**src/rtl/fifo_write_arbiter.sv**
```systemverilog
// Round-robin write-port scheduler for a CDC FIFO: four requesters, bursts of up to
// BURST_LEN words, almost-full back-pressure, and a requester tag on every written word.
module fifo_write_arbiter #(
  parameter int unsigned DATA_WIDTH  = 8,
  parameter int unsigned BURST_LEN   = 4,
  parameter int unsigned BURST_WIDTH = 3
) (
  input  logic                    clk,
  input  logic                    reset_n,
  input  logic                    enable,
  input  logic [3:0]              req,
  input  logic [4*DATA_WIDTH-1:0] data_in,
  output logic [3:0]              ack,
  input  logic                    fifo_almost_full,
  output logic                    fifo_we,
  output logic [DATA_WIDTH-1:0]   fifo_data,
  output logic [1:0]              fifo_id,
  output logic                    busy,
  output logic [1:0]              grant_id,
  output logic [15:0]             xfer_count
);

  typedef enum logic {StIdle, StGrant} state_e;

  localparam logic [BURST_WIDTH-1:0] LastBeat = BURST_WIDTH'(BURST_LEN - 1);

  state_e                 state_q, state_d;
  logic [1:0]             grant_q, grant_d;
  logic [1:0]             last_grant_q, last_grant_d;
  logic [BURST_WIDTH-1:0] burst_cnt_q, burst_cnt_d;
  logic                   fifo_we_q;
  logic [DATA_WIDTH-1:0]  fifo_data_q;
  logic [1:0]             fifo_id_q;
  logic [15:0]            xfer_count_q;

  logic [1:0]             pick;
  logic [1:0]             cand;
  logic                   found;
  logic                   xfer;
  logic [DATA_WIDTH-1:0]  sel_data;

  // Rotating priority: search starts just after the last completed grant.
  always_comb begin
    pick  = last_grant_q;
    cand  = '0;
    found = 1'b0;
    for (int k = 1; k <= 4; k++) begin
      cand = last_grant_q + 2'(k);
      if (!found && req[cand]) begin
        pick  = cand;
        found = 1'b1;
      end
    end
  end

  always_ff @(posedge clk or negedge reset_n) begin
    if (!reset_n) begin
      state_q      <= StIdle;
      grant_q      <= 2'd0;
      last_grant_q <= 2'd3;
      burst_cnt_q  <= '0;
    end else begin
      state_q      <= state_d;
      grant_q      <= grant_d;
      last_grant_q <= last_grant_d;
      burst_cnt_q  <= burst_cnt_d;
    end
  end

  always_comb begin
    state_d      = state_q;
    grant_d      = grant_q;
    last_grant_d = last_grant_q;
    burst_cnt_d  = burst_cnt_q;
    unique case (state_q)
      StIdle: begin
        if (enable && found) begin
          grant_d     = pick;
          burst_cnt_d = '0;
          state_d     = StGrant;
        end
      end
      StGrant: begin
        if (!req[grant_q]) begin
          last_grant_d = grant_q;
          state_d      = StIdle;
        end else if (!fifo_almost_full) begin
          if (burst_cnt_q == LastBeat) begin
            last_grant_d = grant_q;
            state_d      = StIdle;
          end else begin
            burst_cnt_d = burst_cnt_q + 1'b1;
          end
        end
      end
      default: state_d = StIdle;
    endcase
  end

  always_comb begin
    ack = 4'b0000;
    if (state_q == StGrant) begin
      ack[grant_q] = req[grant_q] & ~fifo_almost_full;
    end
    busy     = (state_q == StGrant);
    grant_id = grant_q;
  end

  assign xfer     = |ack;
  assign sel_data = data_in[32'(grant_q) * DATA_WIDTH +: DATA_WIDTH];

  always_ff @(posedge clk or negedge reset_n) begin
    if (!reset_n) begin
      fifo_we_q    <= 1'b0;
      fifo_data_q  <= '0;
      fifo_id_q    <= 2'd0;
      xfer_count_q <= 16'd0;
    end else begin
      fifo_we_q <= xfer;
      if (xfer) begin
        fifo_data_q  <= sel_data;
        fifo_id_q    <= grant_q;
        xfer_count_q <= xfer_count_q + 16'd1;
      end
    end
  end

  assign fifo_we    = fifo_we_q;
  assign fifo_data  = fifo_data_q;
  assign fifo_id    = fifo_id_q;
  assign xfer_count = xfer_count_q;

endmodule

```
**config.mk**
```make
export PLATFORM = ihp-sg13g2
export DESIGN_NAME = fifo_write_arbiter
export DESIGN_NICKNAME = d
export VERILOG_FILES = /design/src/rtl/fifo_write_arbiter.sv
export SDC_FILE = /design/constraint.sdc
export NUM_CORES = 1
export LEC_CHECK = 0
export ABC_AREA = 1
export BUFFER_PORTS_ARGS = -buffer_cell sg13g2_buf_2
export CORE_MARGIN = 20
export CORE_UTILIZATION = 54
export CTS_CLUSTER_DIAMETER = 50
export DETAILED_ROUTE_END_ITERATION = 6
export PLACE_DENSITY_LB_ADDON = 0.3
export SYNTH_ARGS = -nofsm -noshare
export SYNTH_HDL_FRONTEND = slang
export SYNTH_SLANG_ARGS = --single-unit
```
**constraint.sdc**
```tcl
create_clock -name clk -period 2.26 [get_ports clk]
set_input_delay 0.113 -clock clk [delete_from_list [all_inputs] [get_ports clk]]
set_output_delay 0.113 -clock clk [all_outputs]
set_load 0.05 [all_outputs]
```
==> flow_summary.yaml, run 1 <==
synthesis:
  synth_commonest_cells: "dfrbpq_1, nand2_1, inv_1"
  synth_top_area_cell: "dfrbpq_1"
  ys_ff_latch: 35
  yosysUniqueCellTypes: 23
  netlist_instances: 206
  synth.area.top_cells: "dfrbpq_1, a22oi_1, nand2_1"
  synth_area_sq_um: 3280
  yosys_most_used_dff: "dfrbpq_1"
  syn_area_per_cell_sq_um: 15.9
  ys_seq_area_frac: 0.523
  synth_most_common_cell: "dfrbpq_1"
  synth-warning-count: 1
  synth_top_cell_area_share: 0.523
  syn_nets: 246
power:
  total_power_w: 0.00235
  leakage_nw: 111
  p_per_area_nw_per_um2: 563
  ir_drop_v: 0.00558
global_route:
  use_metal3: 0.124
  grt-busiest-layer: "Metal2"
  grt_use_metal4: 0
  overflow: 0
  grt_max_degree: 9
  grt_util_all_layers: 0.0718
  antenna_found_initial: 0
  grt_pass1_wl_um: 11000
  grt_pass1_vias: 1769
  use_metal2: 0.168
setup_path:
  cp_max_fo: 7
  rr_worst_depth: 13
  start_kind: "flip-flop"
  r2r-end: "xfer_count[10]"
  critPathLaunch: "grant_id[0]"
  path_class: "flip-flop to flip-flop"
  cp.arrival_ns: 1.67
  crit_required_ns: 2.37
  endpoint: "xfer_count[10]"
  r2r_setup_slack_ns: 0.70
  endpoint_kind: "flip-flop"
  r2r-start: "grant_id[0]"
detailed_routing:
  drt_iter0_drc: 86
  wl_um: 7030
  ant_nets: 0
  wire_per_inst_um: 23.1
  drtPass1Iterations: 4
  drc: 0
  vias_per_cell: 5.60
  via_count: 1702
finish:
  n_antenna_cell: 0
  area_growth_pct: 27.1
  drive_gt1_frac: 0.313
  utilization: 0.747
  nets: 341
clock_network:
  postCtsSetupRepairBufs: 0
  cts_tree: "built"
  clk_pin_slew_ns: 0.04
  insertion_delay_ns: 0.22
  cts_sinks: 35
  post_cts_resized: 0
  clk_path_buf_depth: 2
  cts_inserted_buffers: 9
  h-tree-depth: 3
  cts_hold_buf: 0
  root_buffer: "buf_4"
floorplanning:
  initial_utilization: 0.588
  fp.dieH_um: 118
  chipWidth_um: 118
  core_area_sq_um: 5580
  dieArea_sq_um: 13900
  num_rows: 19
  n_tap_cell: 0
  ios: 74
timing:
  max_clock_freq_mhz: 640
  post-route-period-util: 0.692
  relSlewSlack: 0.911
  period_needed_ns: 1.56
  tns_ns: 0
  rsz0062_at_grt: "false"
  drv_fanout: 0
  maxSlewViolCount: 0
  setup_viol_count_final: 0
  hold_viol: 0
  worst_slew_pin_slew_ns: 0.223
  fin_skew_ns: 0.00312
outcome:
  outcome: "finished clean"
place:
  port_buffers: 73
  gp_congestion: 0.595
  dpl.hpwl_um: 5760
worst_hold_path:
  min_path_type: "input pin to async pin"
job:
  cap_violations: 0
[metrics by stage]
stage	hold slack (ns)	setup slack (ns)	cells	cell area, sq um
after floorplan	0.210	0.609	206	3280
after global placement	0.261	0.727	290	4010
after detailed placement	0.264	0.685	290	4010
after CTS	0.0915	0.674	304	4170
after global routing	0.0883	0.460	304	4170
final	0.0965	0.697	304	4170
[cells by family (layout without fill, tap and decap cells)]
family	count (synthesis)	after routing	share of synthesized area
xor+xnor	15	15	0.0663
buf+inv	29	127	0.0564
compound gates	57	57	0.177
simple gates	70	70	0.178
flops	35	35	0.523
[where the power goes]
| part | internal (W) | switching (W) |
|---|---|---|
| logic | 0.000294 | 0.000594 |
| clock network | 0.000152 | 0.000144 |
| registers | 0.00107 | 0.0000935 |
| total | 0.00152 | 0.000832 |
[worst max-delay path: stages (launching register included)]
cell and delay [ns]:
dfrbpq_1 0.29, inv_2 0.07, nor2_2 0.07, inv_2 0.05, nor2_2 0.04, nor2_1 0.04, nand2_2 0.04, nand3b_1 0.14
buf_1 0.19, nor2_2 0.11, nand3_1 0.16, nor2_2 0.11, nand2_2 0.06, xnor2_1 0.08
[flip-flops by register name, indices dropped and copies added (netlist names)]
signal	flops
burst_cnt_q	3
grant_id	2
fifo_we	1
fifo_id	2
fifo_data	8
busy	1
last_grant_q	2
xfer_count	16
[cell type report]
class	instances	area (sq um)
clock buffer	9	131
clock inverter	5	27.2
fill	276	1410
inverter	24	138
multi-input combinational	142	1380
sequential	35	1710
timing repair buffer	89	778
[layout by cell type, fill, tap and decap left out]
cell and count:
a21o_1 8, a21oi_1 17, a22oi_1 19, and2_1 1, buf_1 16, buf_2 73
buf_4 9, dfrbpq_1 35, inv_1 25, inv_2 4, nand2_1 28, nand2_2 2
nand2b_1 1, nand3_1 8, nand3b_1 1, nand4_1 2, nor2_1 13, nor2_2 7
nor2b_1 2, nor3_1 5, o21ai_1 13, xnor2_1 10, xor2_1 5
[how the worst min path moves through the flow]
stage / start / to / cells after the start
2_1_floorplan: reset_n / burst_cnt_q[0] / 0
3_3_place_gp: burst_cnt_q[2] / burst_cnt_q[2] / 2
3_5_place_dp: burst_cnt_q[2] / burst_cnt_q[2] / 2
4_1_cts: reset_n / fifo_data[2] / 1
5_1_grt: reset_n / xfer_count[0] / 1
6_report: reset_n / fifo_data[2] / 1
[routing by layer]
metal / share of wire / wire length (um) / up-vias
Metal5: 0 / 0 / -
Metal4: 0.014 / 100 / 0
Metal3: 0.50 / 3520 / 26
Metal2: 0.49 / 3420 / 758
Metal1: - / - / 918
Power figures use the tool's default switching activity.
==> run 2, diff against run 1 <==
CORE_UTILIZATION = 50   (was 54)
clock period = 1.5 ns   (was 2.26 ns; I/O delays follow)
==> run 2 against run 1 <==
Die area is 5.2% higher. Critical path depth unchanged. Clock-buffer cell count is 2 higher. Sequential power rose by 51%. Clock skew is 0.0034 ns higher. Combinational power increased by 53%. Sequential cell count did not move. Fmax increased by 12%. Critical path type unchanged.
==> flow_summary.yaml, run 2 (synthesis results as in run 1) <==
outcome:
  outcome: "finished clean"
global_route:
  overflow: 0
  grt_pass1_wl_um: 10400
  grt_max_degree: 9
  grt_util_all_layers: 0.0652
  antenna_found_initial: 0
  grt_pass1_vias: 1667
timing:
  period_needed_ns: 1.39
  rsz0062_at_grt: "true"
  worst_slew_pin_slew_ns: 0.223
  hold_viol: 0
  fin_skew_ns: 0.00655
  maxSlewViolCount: 0
  relSlewSlack: 0.911
  post-route-period-util: 0.929
  fin_ws_ns: 0.106
  setup_viol_count_final: 0
  holdWs_ns: 0.0660
  drv_fanout: 0
  max_clock_freq_mhz: 718
setup_path:
  path_class: "flip-flop to flip-flop"
  critPathSlowestCell: "dfrbpq_2"
  path_cells: "inv_2, nor2_2, inv_2, nor2_2, nor2_1, nand2_2, nand3b_1, buf_1, nor2_2, nand3_1, nor2_2, nand2_2, xnor2_1"
  cp.arrival_ns: 1.50
  crit_required_ns: 1.60
  start_kind: "flip-flop"
  critPathMostFrequentCell: "nor2_2"
  endpoint_kind: "flip-flop"
  cpPeakStageDelay_ns: 0.23
  cp_max_fo: 7
worst_hold_path:
  min_path_type: "input pin to async pin"
place:
  detailed_place.area_sq_um: 4040
  pre_cts_slack_ns: 0.152
  gp_congestion: 0.487
  dpl.hpwl_um: 5800
  port_buffers: 73
finish:
  nets: 345
  final_cell_mix: "buf_2, dfrbpq_1, nand2_1, inv_1, a22oi_1"
  layout_commonest_cell: "buf_2"
  largest_reg_flops: 16
  area_growth_pct: 30.5
  drive_gt1_frac: 0.339
  finalInstanceArea_sq_um: 4280
  n_antenna_cell: 0
detailed_routing:
  vias_per_cell: 5.37
  wire_per_inst_um: 22.5
  ant_nets: 0
  wl_um: 6980
  via_count: 1665
  drc: 0
  drtPass1Iterations: 4
  drt_iter0_drc: 51
clock_network:
  insertion_delay_ns: 0.22
  cts_tree: "built"
  clk_pin_slew_ns: 0.04
  h-tree-depth: 3
  clk_path_buf_depth: 2
  cts_inserted_buffers: 9
  cts_sinks: 35
  root_buffer: "buf_4"
  cts_hold_buf: 0
floorplanning:
  ios: 74
  initial_utilization: 0.538
  fp.dieH_um: 121
  n_tap_cell: 0
  core_area_sq_um: 6100
  num_rows: 20
  dieArea_sq_um: 14600
  chipWidth_um: 121
power:
  total_power_w: 0.00358
  p_per_area_nw_per_um2: 835
  leakage_nw: 141
  ir_drop_v: 0.00676
job:
  cap_violations: 0
==> run 2: cell count changes in the layout (fill, tap and decap cells not counted), sizes merged <==
cell and delta:
buf +6
==> run 2: final cells by class <==
cell class | count | area (sq um)
inverter | 24 | 140
multi-input combinational | 142 | 1390
sequential | 35 | 1720
fill | 290 | 1810
clock inverter | 5 | 27.2
clock buffer | 11 | 145
timing repair buffer | 93 | 860
==> run 2: final timing paths <==
kind,endpoint,cells after the start,slack (ns),from
hold reg to reg,burst_cnt_q[2],2,0.28,burst_cnt_q[2]
setup reg to reg,xfer_count[10],13,0.11,grant_id[1]
min in group clk,busy,3,0.14,fifo_almost_full
setup / recovery,xfer_count[10],13,0.11,grant_id[1]
max in group asynchronous,fifo_data[1],3,0.93,reset_n
hold / removal,xfer_count[14],1,0.07,reset_n
==> run 2: layer usage <==
| layer | track usage | wire length [um] | up-vias |
|---|---|---|---|
| Metal1 | - | - | 927 |
| Metal2 | 0.151 | 3500 | 722 |
| Metal3 | 0.114 | 3430 | 16 |
| Metal4 | 0 | 46 | 0 |
| Metal5 | 0 | 0 | - |
==> run 2: timing repair <==
item / 4_1_cts / 5_1_grt
resized for setup: 1 / 12
setup endpoints to repair: 2 / 5
setup buffers: 0 / 1
==> run 2: critical path, delay by kind of cell (launching register included) <==
kind          cells  cell delay, ns
buf+inv           3            0.20
xor+xnor          1            0.09
simple gates      9            0.75
flops             1            0.23
==> run 2: through the flow <==
stage / instances / util / TNS (ns)
after floorplan: 206 / - / 0
after global placement: 293 / 0.663 / 0
after detailed placement: 293 / 0.663 / 0
after CTS: 309 / 0.692 / 0
after global routing: 310 / 0.703 / -0.167
final: 310 / 0.703 / 0
==> run 2: power breakdown <==
group	total (W)	switching (W)	internal (W)
logic	0.00136	0.000893	0.000468
clock network	0.000462	0.000217	0.000244
registers	0.00175	0.000136	0.00162
total	0.00358	0.00125	0.00233
==> run 3, diff against run 2 <==
clock period = 1.3 ns   (was 1.5 ns; I/O delays follow)
==> run 3 against run 2 <==
Worst setup slack worse by 0.11 ns. Clock-buffer cell count stayed put. The run now ends with negative setup slack unresolved. Register-to-register slack got worse by 0.08 ns. Die area stayed put. Non-clock buffer count up 20. Worst hold slack improved by 0.029 ns. Via count is 5.9% higher. Clock power up 17%. Final cell count rose by 6.5%.
==> flow_summary.yaml, run 3 (synthesis results as in run 1) <==
setup_path:
  endpoint_kind: "output port"
  endpoint: "ack[2]"
  cp.arrival_ns: 1.24
  crit_required_ns: 1.24
  r2r-start: "grant_id[1]"
  path_buf_inv: 10
  cp.depth: 12
  rr_worst_depth: 12
  cpPeakStageDelay_ns: 0.22
  path_cells: "inv_2, nor2_2, inv_2, buf_1, buf_1, buf_1, buf_1, buf_1, buf_1, buf_1, nor2_2, buf_8"
  cp_max_fo: 5
  critPathMostFrequentCell: "buf_1"
  r2r_setup_slack_ns: 0.03
  cpLargestDelayFamily: "buffers and inverters"
  r2r-end: "xfer_count[9]"
  critPathLaunch: "grant_id[1]"
  start_kind: "flip-flop"
  critPathSlowestCell: "dfrbpq_2"
  path_class: "flip-flop to output port"
timing:
  rsz0062_at_grt: "true"
  worst_slew_pin_slew_ns: 0.223
  fin_ws_ns: -0.00760
  post-route-period-util: 1.01
  period_needed_ns: 1.31
  fin_skew_ns: 0.00495
  setup_viol_count_final: 1
  relSlewSlack: 0.911
  maxSlewViolCount: 0
  drv_fanout: 0
  holdWs_ns: 0.0954
  max_clock_freq_mhz: 765
  hold_viol: 0
power:
  total_power_w: 0.00436
  p_per_area_nw_per_um2: 957
  ir_drop_v: 0.0112
  leakage_nw: 132
worst_hold_path:
  min_path_type: "input pin to async pin"
floorplanning:
  ios: 74
  initial_utilization: 0.538
  core_area_sq_um: 6100
  n_tap_cell: 0
  num_rows: 20
  chipWidth_um: 121
  dieArea_sq_um: 14600
  fp.dieH_um: 121
finish:
  final_cell_mix: "buf_2, buf_1, dfrbpq_1, nand2_1, inv_1"
  nets: 365
  drive_gt1_frac: 0.373
  fill_cells: 259
  stdcell_count: 330
  layout_commonest_cell: "buf_2"
  largest_reg_flops: 16
  area_growth_pct: 38.8
  utilization: 0.747
  n_antenna_cell: 0
clock_network:
  h-tree-depth: 3
  insertion_delay_ns: 0.22
  root_buffer: "buf_4"
  cts_tree: "built"
  clk_pin_slew_ns: 0.04
  clk_path_buf_depth: 2
  cts_sinks: 35
  cts_inserted_buffers: 9
global_route:
  grt_pass1_wl_um: 10800
  antenna_found_initial: 0
  grt_util_all_layers: 0.0673
  overflow: 0
  grt_max_degree: 9
  grt_pass1_vias: 1694
detailed_routing:
  wl_metal3_um: 3500
  vias_per_cell: 5.35
  drt_iter0_drc: 114
  drtPass1Iterations: 4
  via_count: 1764
  wl_um: 7310
  route.metal4.wl_um: 108
  wire_per_inst_um: 22.2
  drc: 0
  ant_nets: 0
  wl_metal2_um: 3710
place:
  gp_congestion: 0.493
  placed_cells: 297
  pre_cts_slack_ns: 0.0226
  dpl.hpwl_um: 5780
  port_buffers: 73
job:
  cap_violations: 0
outcome:
  outcome: "complete, but fails checks"
  violations: "negative setup slack"
## run 3: metal layers
layer   part of all wire  up-vias  track usage
Metal1                 -      970            -
Metal2              0.51      765        0.164
Metal3              0.48       29        0.111
Metal4             0.015        0            0
Metal5                 0        -            0
## run 3: worst min-delay path by stage
stage	end	slack (ns)	depth (start not counted)
finish	xfer_count[5]	0.1	1
global route	xfer_count[5]	0.09	1
CTS	xfer_count[5]	0.09	1
detailed placement	burst_cnt_q[2]	0.26	2
global placement	burst_cnt_q[2]	0.26	2
floorplan	burst_cnt_q[0]	0.16	0
## run 3: what timing repair did
action	4_1_cts	5_1_grt
endpoints found under the setup margin	4	22
gates resized for setup	12	14
pin swaps	0	5
hold buffers	0	0
setup buffers	2	15
endpoints found under the hold margin	0	0
## run 3: through the flow
step           area, sq um  setup TNS (ns)
5_1_grt               4560          -0.545
4_1_cts               4380               0
3_5_place_dp          4120               0
3_3_place_gp          4120               0
2_1_floorplan         3320          -0.163
6_report              4560        -0.00760
## run 3: report_power, final
part	switching, W	internal, W
logic	0.00112	0.000672
registers	0.000154	0.00188
clock network	0.000258	0.000282
## run 3: final cells by class
class | instances | area, sq um | share of cell area
inverters | 24 | 140 | 0.0307
clock buffers | 11 | 145 | 0.0319
multi-input cells | 142 | 1440 | 0.317
flip-flops and latches | 35 | 1730 | 0.379
repair buffers | 113 | 1070 | 0.236
clock inverters | 5 | 27.2 | 0.00597
